$ cat config.mk
export PLATFORM = ihp-sg13g2
export DESIGN_NAME = fetch_ctrl_flat
export DESIGN_NICKNAME = d
export VERILOG_FILES = /design/src/rtl/fetch_pkg.sv /design/src/rtl/fetch_ctrl_if.sv /design/src/rtl/fetch_skid_buf.sv /design/src/rtl/fetch_ctrl.sv /design/src/flat_wrapper.sv
export SDC_FILE = /design/constraint.sdc
export NUM_CORES = 1
export LEC_CHECK = 0
export BUFFER_PORTS_ARGS = -buffer_cell sg13g2_buf_1
export CAP_MARGIN = 20
export CORE_MARGIN = 22
export CORE_UTILIZATION = 55
export CTS_BUF_LIST = sg13g2_buf_16
export CTS_CLUSTER_SIZE = 8
export DETAILED_ROUTE_END_ITERATION = 8
export GPL_TIMING_DRIVEN = 0
export HOLD_SLACK_MARGIN = 0.03
export PLACE_DENSITY = 0.83
export RECOVER_POWER = 100
export SYNTH_ARGS = -nofsm -noshare
export SYNTH_HDL_FRONTEND = slang
export SYNTH_SLANG_ARGS = --single-unit
export TNS_END_PERCENT = 30
$ cat constraint.sdc
create_clock -name clk -period 2.81 [get_ports clk]
set_input_delay 0.843 -clock clk [delete_from_list [all_inputs] [get_ports clk]]
set_output_delay 0.843 -clock clk [all_outputs]
set_load 0.02 [all_outputs]
$ cat src/rtl/fetch_pkg.sv
// Shared definitions for the fetch stage: FSM state encoding, reset defaults
// for the PC and the bubble instruction, and the WAIT timeout counter width.
package fetch_pkg;

    typedef enum logic [1:0] {
        StReq    = 2'd0,
        StWait   = 2'd1,
        StHold   = 2'd2,
        StHalted = 2'd3
    } fetch_state_e;

    localparam logic [15:0] NopInstrDefault = 16'h0800;
    localparam logic [15:0] ResetPcDefault  = 16'h0000;
    localparam int unsigned WaitCntWidth    = 8;

    // Last aligned PC before pc+2 wraps to zero.
    function automatic logic pc_will_wrap(input logic [15:0] pc);
        return pc == 16'hFFFE;
    endfunction

endpackage

$ cat src/rtl/fetch_ctrl_if.sv
// Instruction-memory handshake between the fetch stage and instruction memory.
//   mem_req  : single-cycle fetch request (fetch -> memory)
//   mem_addr : fetch address (fetch -> memory)
//   mem_ack  : mem_data valid this cycle (memory -> fetch)
//   mem_data : returned instruction word (memory -> fetch)
interface fetch_ctrl_if;

    logic        mem_req;
    logic [15:0] mem_addr;
    logic        mem_ack;
    logic [15:0] mem_data;

    modport master (
        output mem_req,
        output mem_addr,
        input  mem_ack,
        input  mem_data
    );

    modport slave (
        input  mem_req,
        input  mem_addr,
        output mem_ack,
        output mem_data
    );

endinterface

$ cat src/rtl/fetch_skid_buf.sv
// One-entry holding buffer for a fetched word that arrived while decode was
// stalled. Flush has priority over load, load over drain.
//   clk, rst_n   : clock, async active-low reset
//   load_i       : capture instr_i / pc_plus2_i
//   flush_i      : discard the entry
//   drain_i      : entry consumed by the IF/ID register
//   valid_o, instr_o, pc_plus2_o : held entry
module fetch_skid_buf (
    input  logic        clk,
    input  logic        rst_n,
    input  logic        load_i,
    input  logic        flush_i,
    input  logic        drain_i,
    input  logic [15:0] instr_i,
    input  logic [15:0] pc_plus2_i,
    output logic        valid_o,
    output logic [15:0] instr_o,
    output logic [15:0] pc_plus2_o
);

    logic        valid_q, valid_d;
    logic [15:0] instr_q, instr_d;
    logic [15:0] pc_plus2_q, pc_plus2_d;

    always_comb begin
        valid_d    = valid_q;
        instr_d    = instr_q;
        pc_plus2_d = pc_plus2_q;
        if (flush_i) begin
            valid_d = 1'b0;
        end else if (load_i) begin
            valid_d    = 1'b1;
            instr_d    = instr_i;
            pc_plus2_d = pc_plus2_i;
        end else if (drain_i) begin
            valid_d = 1'b0;
        end
    end

    always_ff @(posedge clk or negedge rst_n) begin
        if (!rst_n) begin
            valid_q    <= 1'b0;
            instr_q    <= '0;
            pc_plus2_q <= '0;
        end else begin
            valid_q    <= valid_d;
            instr_q    <= instr_d;
            pc_plus2_q <= pc_plus2_d;
        end
    end

    assign valid_o    = valid_q;
    assign instr_o    = instr_q;
    assign pc_plus2_o = pc_plus2_q;

endmodule

$ cat src/rtl/fetch_ctrl.sv
// Fetch-stage sequencer: owns the PC, runs the req/ack instruction-memory
// handshake and feeds the IF/ID register, honouring stalls, EX redirects and HALT.
//   clk, rst_n          : clock, async active-low reset
//   stall               : hold IF/ID outputs
//   redirect/redirect_pc: taken branch/jump resolved in EX
//   halt                : stop fetching
//   mem                 : instruction-memory handshake (master side)
//   if_valid/if_instr/if_pc_plus2 : IF/ID register
//   err                 : sticky timeout / PC wrap / misaligned redirect
module fetch_ctrl
    import fetch_pkg::*;
#(
    parameter logic [15:0]             RESET_PC  = ResetPcDefault,
    parameter logic [15:0]             NOP_INSTR = NopInstrDefault,
    parameter logic [WaitCntWidth-1:0] MAX_WAIT  = 8'd255
) (
    input  logic          clk,
    input  logic          rst_n,
    input  logic          stall,
    input  logic          redirect,
    input  logic [15:0]   redirect_pc,
    input  logic          halt,
    fetch_ctrl_if.master  mem,
    output logic          if_valid,
    output logic [15:0]   if_instr,
    output logic [15:0]   if_pc_plus2,
    output logic          err
);

    fetch_state_e            state_q, state_d;
    logic [15:0]             pc_q, pc_d;
    logic                    squash_q, squash_d;
    logic [WaitCntWidth-1:0] wait_cnt_q, wait_cnt_d;
    logic                    if_valid_q, if_valid_d;
    logic [15:0]             if_instr_q, if_instr_d;
    logic [15:0]             if_pc_plus2_q, if_pc_plus2_d;
    logic                    err_q, err_d;

    logic [15:0] pc_plus2;
    logic        redir_bad;
    logic        buf_load, buf_flush, buf_drain, buf_valid;
    logic [15:0] buf_instr, buf_pc_plus2;
    logic        new_vld;
    logic [15:0] new_instr, new_pc_plus2;

    assign pc_plus2  = pc_q + 16'd2;
    assign redir_bad = redirect & redirect_pc[0];

    // Request is combinational so a redirect/halt in REQ suppresses it the same cycle.
    assign mem.mem_req  = rst_n & (state_q == StReq) & ~redirect & ~halt;
    assign mem.mem_addr = pc_q;

    fetch_skid_buf u_skid_buf (
        .clk       (clk),
        .rst_n     (rst_n),
        .load_i    (buf_load),
        .flush_i   (buf_flush),
        .drain_i   (buf_drain),
        .instr_i   (mem.mem_data),
        .pc_plus2_i(pc_plus2),
        .valid_o   (buf_valid),
        .instr_o   (buf_instr),
        .pc_plus2_o(buf_pc_plus2)
    );

    always_comb begin
        state_d      = state_q;
        pc_d         = pc_q;
        squash_d     = squash_q;
        wait_cnt_d   = wait_cnt_q;
        err_d        = err_q;
        buf_load     = 1'b0;
        buf_flush    = 1'b0;
        buf_drain    = 1'b0;
        new_vld      = 1'b0;
        new_instr    = mem.mem_data;
        new_pc_plus2 = pc_plus2;

        unique case (state_q)
            StReq: begin
                if (redir_bad) begin
                    err_d   = 1'b1;
                    state_d = StHalted;
                end else if (redirect) begin
                    pc_d = redirect_pc;
                end else if (halt) begin
                    state_d = StHalted;
                end else begin
                    state_d    = StWait;
                    wait_cnt_d = '0;
                end
            end
            StWait: begin
                if (redir_bad) begin
                    err_d    = 1'b1;
                    squash_d = 1'b0;
                    state_d  = StHalted;
                end else if (mem.mem_ack) begin
                    if (squash_q || redirect) begin
                        // Wrong-path word: drop it, pc already holds (or takes) the target.
                        squash_d = 1'b0;
                        if (redirect) pc_d = redirect_pc;
                        state_d = StReq;
                    end else begin
                        pc_d = pc_plus2;
                        if (pc_will_wrap(pc_q)) err_d = 1'b1;
                        if (stall) begin
                            buf_load = 1'b1;
                            state_d  = StHold;
                        end else begin
                            new_vld = 1'b1;
                            state_d = StReq;
                        end
                    end
                end else begin
                    if (redirect) begin
                        pc_d     = redirect_pc;
                        squash_d = 1'b1;
                    end
                    if (wait_cnt_q == MAX_WAIT) begin
                        err_d   = 1'b1;
                        state_d = StHalted;
                    end else begin
                        wait_cnt_d = wait_cnt_q + WaitCntWidth'(1);
                    end
                end
            end
            StHold: begin
                if (redirect) begin
                    buf_flush = 1'b1;
                    if (redir_bad) begin
                        err_d   = 1'b1;
                        state_d = StHalted;
                    end else begin
                        pc_d    = redirect_pc;
                        state_d = StReq;
                    end
                end else if (!stall) begin
                    buf_drain    = 1'b1;
                    new_vld      = buf_valid;
                    new_instr    = buf_instr;
                    new_pc_plus2 = buf_pc_plus2;
                    state_d      = StReq;
                end
            end
            StHalted: begin
                // Terminal until reset; late acks are ignored.
            end
        endcase
    end

    // IF/ID register: redirect flushes and beats stall; otherwise it only moves when unstalled.
    always_comb begin
        if_valid_d    = if_valid_q;
        if_instr_d    = if_instr_q;
        if_pc_plus2_d = if_pc_plus2_q;
        if (redirect) begin
            if_valid_d = 1'b0;
            if_instr_d = NOP_INSTR;
        end else if (!stall) begin
            if (new_vld) begin
                if_valid_d    = 1'b1;
                if_instr_d    = new_instr;
                if_pc_plus2_d = new_pc_plus2;
            end else begin
                if_valid_d = 1'b0;
                if_instr_d = NOP_INSTR;
            end
        end
    end

    always_ff @(posedge clk or negedge rst_n) begin
        if (!rst_n) begin
            state_q       <= StReq;
            pc_q          <= RESET_PC;
            squash_q      <= 1'b0;
            wait_cnt_q    <= '0;
            if_valid_q    <= 1'b0;
            if_instr_q    <= NOP_INSTR;
            if_pc_plus2_q <= '0;
            err_q         <= 1'b0;
        end else begin
            state_q       <= state_d;
            pc_q          <= pc_d;
            squash_q      <= squash_d;
            wait_cnt_q    <= wait_cnt_d;
            if_valid_q    <= if_valid_d;
            if_instr_q    <= if_instr_d;
            if_pc_plus2_q <= if_pc_plus2_d;
            err_q         <= err_d;
        end
    end

    assign if_valid    = if_valid_q;
    assign if_instr    = if_instr_q;
    assign if_pc_plus2 = if_pc_plus2_q;
    assign err         = err_q;

endmodule

$ cat src/flat_wrapper.sv
// flat-port wrapper written by rule: the top's interface ports become plain ports
module fetch_ctrl_flat import fetch_pkg::*;
#(
    parameter logic [15:0]             RESET_PC  = ResetPcDefault,
    parameter logic [15:0]             NOP_INSTR = NopInstrDefault,
    parameter logic [WaitCntWidth-1:0] MAX_WAIT  = 8'd255
)
  (clk, rst_n, stall, redirect, redirect_pc, halt, if_valid, if_instr, if_pc_plus2, err, mem_mem_req, mem_mem_addr, mem_mem_ack, mem_mem_data);
  fetch_ctrl_if mem_i ();
  input  logic clk;
  input  logic rst_n;
  input  logic stall;
  input  logic redirect;
  input  logic [15:0] redirect_pc;
  input  logic halt;
  output logic if_valid;
  output logic [15:0] if_instr;
  output logic [15:0] if_pc_plus2;
  output logic err;
  output wire logic [$bits(mem_i.mem_req)-1:0] mem_mem_req;
  output wire logic [$bits(mem_i.mem_addr)-1:0] mem_mem_addr;
  input wire logic [$bits(mem_i.mem_ack)-1:0] mem_mem_ack;
  input wire logic [$bits(mem_i.mem_data)-1:0] mem_mem_data;
  assign mem_mem_req = mem_i.mem_req;
  assign mem_mem_addr = mem_i.mem_addr;
  assign mem_i.mem_ack = mem_mem_ack;
  assign mem_i.mem_data = mem_mem_data;
  fetch_ctrl #(.RESET_PC(RESET_PC), .NOP_INSTR(NOP_INSTR), .MAX_WAIT(MAX_WAIT)) u_core (.clk(clk), .rst_n(rst_n), .stall(stall), .redirect(redirect), .redirect_pc(redirect_pc), .halt(halt), .mem(mem_i), .if_valid(if_valid), .if_instr(if_instr), .if_pc_plus2(if_pc_plus2), .err(err));
endmodule
==> results of run 1 <==
[metal layers]
metal | up-vias | share of wire [%]
Metal5 | - | 0
Metal4 | 0 | 2.4
Metal3 | 89 | 45
Metal2 | 2009 | 53
Metal1 | 2040 | -
[through the flow]
stage	power (mW)	area (µm²)	setup slack, ps
finish	5.29	10300	166
global route	5.52	10300	82.1
floorplan	3.58	8730	612
global placement	3.94	9360	-1220
detailed placement	4.04	9650	194
CTS	5.33	10400	188
[logic make-up (layout without fill, tap and decap cells)]
| family | Yosys count | after routing | synth area share, % |
|---|---|---|---|
| AOI/OAI and AO/OA | 130 | 130 | 14.5 |
| xor gates and xnor gates | 14 | 14 | 2.33 |
| buffers and inverters | 69 | 216 | 7.99 |
| DFF | 94 | 94 | 52.8 |
| muxes | 44 | 44 | 9.15 |
| and+or+nand+nor | 133 | 133 | 13.3 |
[final cells by class]
type | count | area (µm²)
buffer | 44 | 437
clock buffer | 17 | 771
clock inverter | 2 | 10.9
fill | 739 | 5380
inverter | 25 | 136
multi-input combinational | 321 | 3420
sequential | 94 | 4600
timing repair buffer | 128 | 929
[power by group through the flow]
stage	Combinational, mW	Sequential, mW	Clock (mW)
2_1_floorplan	0.842	2.74	0
3_3_place_gp	1.29	2.65	0
3_5_place_dp	1.38	2.67	0
4_1_cts	1.39	2.65	1.29
5_1_grt	1.49	2.69	1.34
6_report	1.36	2.65	1.28
[synth_stat cells]
master / n
dfrbpq_1: 94
o21ai_1: 59
nor2_1: 46
mux2_1: 44
a21oi_1: 35
nand2_1: 30
a22oi_1: 28
inv_1: 25
buf_2: 19
and2_1: 10
buf_8: 10
buf_1: 9
nand4_1: 9
xnor2_1: 8
nor2b_1: 7
buf_4: 6
nor3_1: 6
xor2_1: 6
a21o_1: 5
nand2b_1: 5
nand3_1: 5
and3_1: 4
and4_1: 3
nor4_1: 3
a21oi_2: 2
nand3b_1: 2
nor4_2: 2
a221oi_1: 1
nor2b_2: 1
[state kept, by name (all words and copies together), names as in the netlist]
name,cells
u_core.if_instr,16
u_core.if_pc_plus2,16
u_core.mem.mem_addr,16
u_core.u_skid_buf.instr_o,16
u_core.u_skid_buf.pc_plus2_o,16
u_core.wait_cnt_q,8
u_core.state_q,2
u_core.err,1
u_core.if_valid,1
u_core.squash_q,1
u_core.u_skid_buf.valid_o,1
[worst register-to-register path: cells and delay by family, from the launching register on]
| kind | cells | stage delay [ps] |
|---|---|---|
| and+or+nand+nor | 2 | 320 |
| muxes | 1 | 210 |
| DFF | 1 | 180 |
| AOI/OAI and AO/OA | 1 | 310 |
| buffers and inverters | 5 | 1110 |
[path summary, 6_finish.rpt]
path	end	slack, ps	cells past startpoint
min in group asynchronous	u_core.u_skid_buf.instr_o[9]	1040	2
max reg2reg	u_core.if_pc_plus2[11]	560	9
min reg2reg	u_core.err	270	2
max	mem_mem_req	170	6
min	u_core.err	270	2
max in group asynchronous	u_core.mem.mem_addr[0]	1110	4
==> results.yml, run 1 <==
critical_path:
  crit_path_start: "redirect"
  crit_fanout: 8
  crit_family: "simple AND/OR/NAND/NOR gates"
  cp_cell_sequence: "buf_1 -> buf_1 -> buf_1 -> nor4_1 -> and2_1 -> buf_1"
  cp.required_ps: 1970
  crit_arrival_ps: 1800
  r2r-start: "u_core.state_q[1]"
  endpoint_kind: "output port"
  critical_path.slowest_cell: "nor4_1"
  path_class: "primary input to output port"
  critical_path_buf_inv_count: 4
  critPathMaxStageDelay_ps: 340
  cp-start-kind: "primary input"
  cp_common_cell: "buf_1"
global_routing:
  grt_max_degree: 17
  top_usage_layer: "Metal2"
  use_metal4_pct: 0
  antenna_found_initial: 0
  grt_overflow: 0
  grt_use_metal2_pct: 23.7
  grt_pass1_vias: 4206
  grt_pass1_wl_um: 29500
  use_metal3_pct: 13.7
  grt_usage_pct: 9.06
die:
  die_area_um2: 28900
  fp-row-count: 33
  dieWidth_um: 170
  taps: 0
  core-area_um2: 15700
  start_util_pct: 55.6
  dieHeight_um: 170
  num_io_pins: 89
logic_synthesis:
  synth_nets: 522
  ys_seq_area_share_pct: 52.8
  netlist-cell-type-count: 29
  netlist_top_cells_area: "dfrbpq_1, mux2_1, o21ai_1"
  synth_seq_cells: 94
  synth_top_area_share_pct: 52.8
  syn_inst: 484
  avgSynthCellArea_um2: 18.0
  yosysTopAreaCell: "dfrbpq_1"
  ys_warn_count: 1
  synth_area_um2: 8730
clock_network:
  cts_setup_buffers: 0
  cts_tree: "built"
  htree_levels: 4
  clk_pin_slew_ps: 30
  cts_resized: 0
  numCtsBuffers: 17
  clk_latency_ps: 220
  clock-sinks: 94
  root_buffer: "buf_16"
  clockBufferDepth: 2
  cts_hold_buf: 0
pwr:
  pwr-share-comb_pct: 25.7
  power_frac_clock_pct: 24.1
  p_leak_nw: 410
  sw_frac_of_total_pct: 26.1
  cellPowerDensity_nw_per_um2: 513
  internal_power_mw: 3.91
  pwr-share-seq_pct: 50.2
  ir_drop_uv: 20100
  switchingPower_mw: 1.38
detailed_routing:
  ant_nets: 0
  drc: 0
  wl_metal3_um: 8400
  drt-total-wl_um: 18900
  dr.pass1.iters: 4
  wl_per_cell_um: 29.9
  metal2_length_um: 10000
  num_vias: 4138
  viasPerCell: 6.56
  metal4_length_um: 448
  drt_iter0_drc: 298
timing:
  fmax_ghz: 0.378
  tightest_slew_ps: 364
  fin_crit_sh_pct: 94.1
  hold_ws_ps: 275
  finalSetupViolCount: 0
  finalHoldViolCount: 0
  slew_viol_final: 0
  finalCriticalPeriod_ps: 2640
  finClkSkew_ps: 21.7
  drv_fanout: 1
  relSlewSlack_pct: 85.5
  rsz0062_at_grt: "no"
  fin_setup_tns_ps: 0
placed_design:
  place_hpwl_um: 14500
  port-buffer-count: 88
  gp_congestion: 0.520
  placedCellCount: 612
hold_path:
  hold_path.class: "flip-flop to flip-flop"
  hp-start: "u_core.err"
layout:
  final_cell_mix: "buf_1, dfrbpq_1, o21ai_1, nor2_1, mux2_1"
  final_layout_size_suffix_gt1_share_pct: 6.02
  num_antenna_cells: 0
  post-route-util_pct: 65.7
  layout.cells.non_filler: 631
  layout_commonest_cell: "buf_1"
  area_delta_synth_final_pct: 18.1
  nets: 669
status:
  status: "finished with violations"
  violations: "max-fanout violations"
job:
  drv_cap: 0
No activity file was read; power rests on OpenSTA's default activity.
==> run 2, diff against run 1 <==
--- a/config.mk
+++ b/config.mk
@@ -16,6 +16,7 @@
 export HOLD_SLACK_MARGIN = 0.03
 export PLACE_DENSITY = 0.83
 export RECOVER_POWER = 100
+export REMOVE_ABC_BUFFERS = 1
 export SYNTH_ARGS = -nofsm -noshare
 export SYNTH_HDL_FRONTEND = slang
 export SYNTH_SLANG_ARGS = --single-unit
==> run 2 against run 1 <==
Against the previous run:
- the flow still finishes with violations (max-fanout violations)
- clock skew fell by 6.4 ps
- power fell by 2.0%
- fmax rose by 1.0%
- sequential power grew 2%
- global-route usage decreased by 0.36 points
- clock-buffer cell count unchanged
- sequential cell count unchanged
- combinational power shrank 11%
- via count decreased by 2.8%
- register-to-register slack gained 110 ps
- sequential share of layout area grew 1.5 points
- setup slack better by 27 ps
- critical path type unchanged
- critical endpoint unchanged
- largest power group unchanged
- highest routed layer is now Metal5
==> results.yml, run 2 (synthesized netlist as in run 1, its figures left out) <==
clock_network:
  cts_hold_buf: 0
  cts_tree: "built"
  root_buffer: "buf_16"
  clockBufferDepth: 2
  clock-sinks: 94
  cts_resized: 0
  clk_latency_ps: 220
  clk_pin_slew_ps: 20
  numCtsBuffers: 17
  cts_setup_buffers: 0
  htree_levels: 4
detailed_routing:
  drt-total-wl_um: 18700
  wl_per_cell_um: 31.0
  num_vias: 4024
  ant_nets: 0
  dr.pass1.iters: 4
  drc: 0
  viasPerCell: 6.67
  drt_iter0_drc: 245
die:
  dieWidth_um: 170
  num_io_pins: 89
  die_area_um2: 28900
  fp-row-count: 33
  taps: 0
  core-area_um2: 15700
  dieHeight_um: 170
  start_util_pct: 55.6
critical_path:
  crit_path_start: "rst_n"
  r2r-end: "u_core.if_pc_plus2[6]"
  worst-path-stages: 6
  rr_worst_depth: 8
  endpoint_kind: "output port"
  crit_family: "buffers and inverters"
  cp.required_ps: 1970
  critPathMaxStageDelay_ps: 240
  cp-start-kind: "primary input"
  r2r-start: "u_core.state_q[0]"
  crit_arrival_ps: 1770
  crit_end: "mem_mem_req"
  critical_path.slowest_cell: "buf_1"
  cp_cell_sequence: "buf_1 -> buf_1 -> buf_1 -> buf_1 -> and2_1 -> buf_1"
  crit_fanout: 8
  cp_common_cell: "buf_1"
  path_class: "primary input to output port"
  rrSetupSlack_ps: 670
  critical_path_buf_inv_count: 5
hold_path:
  hold_path.class: "flip-flop to flip-flop"
  hp-start: "u_core.if_pc_plus2[1]"
global_routing:
  grt_pass1_wl_um: 28200
  use_metal4_pct: 0.538
  use_metal3_pct: 12.8
  antenna_found_initial: 0
  grt_max_degree: 17
  top_usage_layer: "Metal2"
  grt_pass1_vias: 4048
  grt_overflow: 0
  grt_usage_pct: 8.69
  grt_use_metal2_pct: 22.8
layout:
  nets: 641
  final_layout_size_suffix_gt1_share_pct: 3.32
  final_cell_mix: "buf_1, dfrbpq_1, o21ai_1, nor2_1, mux2_1"
  area_delta_synth_final_pct: 14.3
  multiInputGateArea_um2: 3410
  nFillCells: 766
  final-seq-area_um2: 4600
  fin_area_um2: 9980
  post-route-util_pct: 63.6
  num_antenna_cells: 0
  layout_commonest_cell: "buf_1"
  layout.cells.non_filler: 603
timing:
  slew_viol_final: 0
  rsz0062_at_grt: "no"
  finClkSkew_ps: 15.3
  finalSetupViolCount: 0
  tightest_slew_ps: 441
  fmax_ghz: 0.382
  fin_crit_sh_pct: 93.1
  drv_fanout: 1
  layout_setup_ws_ps: 193
  relSlewSlack_pct: 82.4
  finalCriticalPeriod_ps: 2620
  finalHoldViolCount: 0
placed_design:
  port-buffer-count: 88
  dp_slack_ps: 170
  placedCellCount: 584
  gp_congestion: 0.521
  place_hpwl_um: 14600
  postPlaceCellArea_um2: 9210
pwr:
  fin_total_pwr_mw: 5.19
  pwr-share-seq_pct: 52.3
  power_frac_clock_pct: 24.4
  switchingPower_mw: 1.36
  sw_frac_of_total_pct: 26.3
  ir_drop_uv: 12700
  internal_power_mw: 3.83
  p_leak_nw: 424
  cellPowerDensity_nw_per_um2: 520
  pwr-share-comb_pct: 23.3
job:
  drv_cap: 0
status:
  status: "finished with violations"
  violations: "max-fanout violations"
## run 2: cell count changes in the layout (fill, tap and decap cells not counted), sizes merged
cell	delta
dlygate4sd3	-3
buf	-25
## run 2: routing by layer
| layer | wire (µm) | up-vias |
|---|---|---|
| Metal1 | - | 1992 |
| Metal2 | 10100 | 1888 |
| Metal3 | 7890 | 142 |
| Metal4 | 743 | 2 |
| Metal5 | 1 | - |
## run 2: per-stage QoR
stage / hold slack (ps) / TNS [ps]
2_1_floorplan: 262 / 0
3_3_place_gp: 270 / -44950
3_5_place_dp: 275 / 0
4_1_cts: 282 / 0
5_1_grt: 294 / 0
6_report: 279 / 0
## run 2: worst register-to-register path: stages (launching register included)
cell and delay, ps:
dfrbpq_1 220, buf_1 180, nand3b_1 210, nand2b_1 240
buf_1 210, buf_1 200, a21oi_1 280, buf_1 280
mux2_1 220
## run 2: how the worst min path moves through the flow
stage                                        to  slack (ps)  cells past startpoint
final                     u_core.if_pc_plus2[1]         280                      2
after global routing      u_core.if_pc_plus2[4]         290                      2
after CTS                 u_core.if_pc_plus2[4]         280                      2
after detailed placement  u_core.if_pc_plus2[4]         270                      2
after global placement    u_core.if_pc_plus2[3]         270                      2
after floorplan             u_core.if_instr[11]         260                      2
## run 2: cell type report
cell class | count | area share (%)
clock buffers | 17 | 7.73
clock inverters | 2 | 0.109
inverters | 25 | 1.36
multi-input cells | 321 | 34.2
flip-flops and latches | 94 | 46.2
repair buffers | 144 | 10.5
## run 2: power groups by stage
stage,logic [mW],registers (mW),clock network [mW]
final,1.21,2.71,1.27
after global routing,1.33,2.75,1.32
after CTS,1.21,2.71,1.28
after detailed placement,1.20,2.72,0
after global placement,1.07,2.72,0
after floorplan,0.653,2.79,0
==> run 3, diff against run 2 <==
--- a/config.mk
+++ b/config.mk
@@ -8,13 +8,13 @@
 export BUFFER_PORTS_ARGS = -buffer_cell sg13g2_buf_1
 export CAP_MARGIN = 20
 export CORE_MARGIN = 22
-export CORE_UTILIZATION = 55
+export CORE_UTILIZATION = 30
 export CTS_BUF_LIST = sg13g2_buf_16
 export CTS_CLUSTER_SIZE = 8
 export DETAILED_ROUTE_END_ITERATION = 8
 export GPL_TIMING_DRIVEN = 0
 export HOLD_SLACK_MARGIN = 0.03
-export PLACE_DENSITY = 0.83
+export PLACE_DENSITY = 0.53
 export RECOVER_POWER = 100
 export REMOVE_ABC_BUFFERS = 1
 export SYNTH_ARGS = -nofsm -noshare
==> constraint.sdc (replaced) <==
create_clock -name clk -period 2.25 [get_ports clk]
set_input_delay 0.675 -clock clk [delete_from_list [all_inputs] [get_ports clk]]
set_output_delay 0.675 -clock clk [all_outputs]
set_load 0.02 [all_outputs]
==> run 3 against run 2 <==
Against the previous run:
- sequential cell count unchanged
- clock skew decreased by 9.8 ps
- core utilization decreased by 28 points
- combinational power increased by 26%
- the run still ends with max-fanout violations unresolved
- die area increased by 59%
- setup slack got worse by 100 ps
- final cell count increased by 0.17%
- first-iteration DRC count decreased by 22%
- critical endpoint unchanged
- largest cell class unchanged
==> results.yml, run 3 (synthesized netlist as in run 1, its figures left out) <==
status:
  status: "finished with violations"
  violations: "max-fanout violations"
detailed_routing:
  drt_iter0_drc: 192
  wl_per_cell_um: 33.4
  drt-total-wl_um: 20200
  ant_nets: 0
  num_vias: 3925
  viasPerCell: 6.50
  drc: 0
  dr.pass1.iters: 4
clock_network:
  clock-sinks: 94
  htree_levels: 4
  numCtsBuffers: 17
  clk_pin_slew_ps: 20
  clk_latency_ps: 210
  cts_tree: "built"
  root_buffer: "buf_16"
  cts_hold_buf: 0
  clockBufferDepth: 2
global_routing:
  top_usage_layer: "Metal2"
  grt_pass1_wl_um: 29700
  use_metal4_pct: 0.0588
  use_metal3_pct: 10.1
  grt_pass1_vias: 4059
  grt_overflow: 0
  antenna_found_initial: 0
  grt_max_degree: 17
  grt_usage_pct: 5.86
  grt_use_metal2_pct: 13.7
layout:
  nFillCells: 1820
  final_layout_size_suffix_gt1_share_pct: 5.63
  layout_commonest_cell: "buf_1"
  nets: 642
  num_antenna_cells: 0
  area_delta_synth_final_pct: 15.1
  layout.cells.non_filler: 604
  final_cell_mix: "buf_1, dfrbpq_1, o21ai_1, nor2_1, mux2_1"
timing:
  tightest_slew_ps: 493
  relSlewSlack_pct: 80.3
  finalHoldViolCount: 0
  hold_ws_ps: 281
  layout_setup_ws_ps: 93.0
  fmax_ghz: 0.464
  finalCriticalPeriod_ps: 2160
  drv_fanout: 1
  slew_viol_final: 0
  finalSetupViolCount: 0
  fin_crit_sh_pct: 95.9
  rsz0062_at_grt: "no"
  finClkSkew_ps: 5.52
die:
  dieWidth_um: 215
  dieHeight_um: 215
  start_util_pct: 30.8
  fp-row-count: 44
  core-area_um2: 28300
  taps: 0
  num_io_pins: 89
  die_area_um2: 46000
critical_path:
  critical_path.slowest_cell: "buf_1"
  cp_common_cell: "buf_1"
  crit_arrival_ps: 1480
  cp-start-kind: "primary input"
  crit_fanout: 8
  path_class: "primary input to output port"
  endpoint_kind: "output port"
  cp_cell_sequence: "buf_1 -> buf_1 -> buf_1 -> buf_2 -> and2_1 -> buf_1"
  critPathMaxStageDelay_ps: 180
  cp.required_ps: 1570
pwr:
  power_frac_clock_pct: 24.6
  sw_frac_of_total_pct: 26.3
  pwr-share-seq_pct: 52.0
  switchingPower_mw: 1.71
  p_leak_nw: 1200
  cellPowerDensity_nw_per_um2: 647
  fin_total_pwr_mw: 6.50
  internal_power_mw: 4.79
  pwr-share-comb_pct: 23.4
  ir_drop_uv: 4070
placed_design:
  place_hpwl_um: 16000
  gp_congestion: 0.513
  dp_slack_ps: -644
  port-buffer-count: 88
  placedCellCount: 585
job:
  drv_cap: 0
hold_path:
  hold_path.class: "flip-flop to flip-flop"
[run 3: changes by cell type in the layout (fill, tap and decap cells not counted), sizes merged]
cell | previous run | this run
buf | 161 | 162
[run 3: final cells by class]
type | instances | area (µm²) | area share (%)
clock buffers | 17 | 771 | 7.68
repair buffers | 145 | 1100 | 10.9
flip-flops and latches | 94 | 4600 | 45.8
clock inverters | 2 | 10.9 | 0.108
inverters | 25 | 136 | 1.35
multi-input cells | 321 | 3420 | 34.1
[run 3: repair_timing]
| action | 4_1_cts | 5_1_grt |
|---|---|---|
| setup endpoints to repair | 39 | 24 |
| resized for setup | 12 | 7 |
| setup buffers | 1 | 0 |
[run 3: power groups by stage]
stage	registers, mW	clock network, mW	logic (mW)
detailed placement	3.40	0	1.51
CTS	3.38	1.62	1.53
global route	3.43	1.68	1.68
global placement	3.41	0	1.39
finish	3.38	1.60	1.52
floorplan	3.49	0	0.816
[run 3: routing by layer]
metal	wire [µm]	up-vias
Metal1	-	1993
Metal3	9720	70
Metal2	10100	1862
Metal4	351	0
Metal5	0	-
[run 3: critical path: cells and delay by family]
kind | cells | cell delay, ps
buf+inv | 5 | 700
simple gates | 1 | 110
[run 3: worst paths after layout]
path,end,start,depth (start not counted),slack [ps]
worst max register to register,u_core.if_pc_plus2[6],u_core.state_q[1],11,210
worst min-delay path,u_core.if_pc_plus2[5],u_core.if_pc_plus2[5],2,280
max in group asynchronous,u_core.u_skid_buf.instr_o[4],rst_n,5,840
worst min register to register,u_core.if_pc_plus2[5],u_core.if_pc_plus2[5],2,280
min in group asynchronous,u_core.wait_cnt_q[4],rst_n,3,990
worst max-delay path,mem_mem_req,rst_n,6,90
[run 3: through the flow]
step	util (%)	instance area, µm²	setup TNS (ps)
after floorplan	-	8160	0
after global placement	31.1	8800	-121830
after detailed placement	32.5	9220	-17750
after CTS	35.4	10000	0
after global routing	35.4	10000	0
final	35.4	10000	0
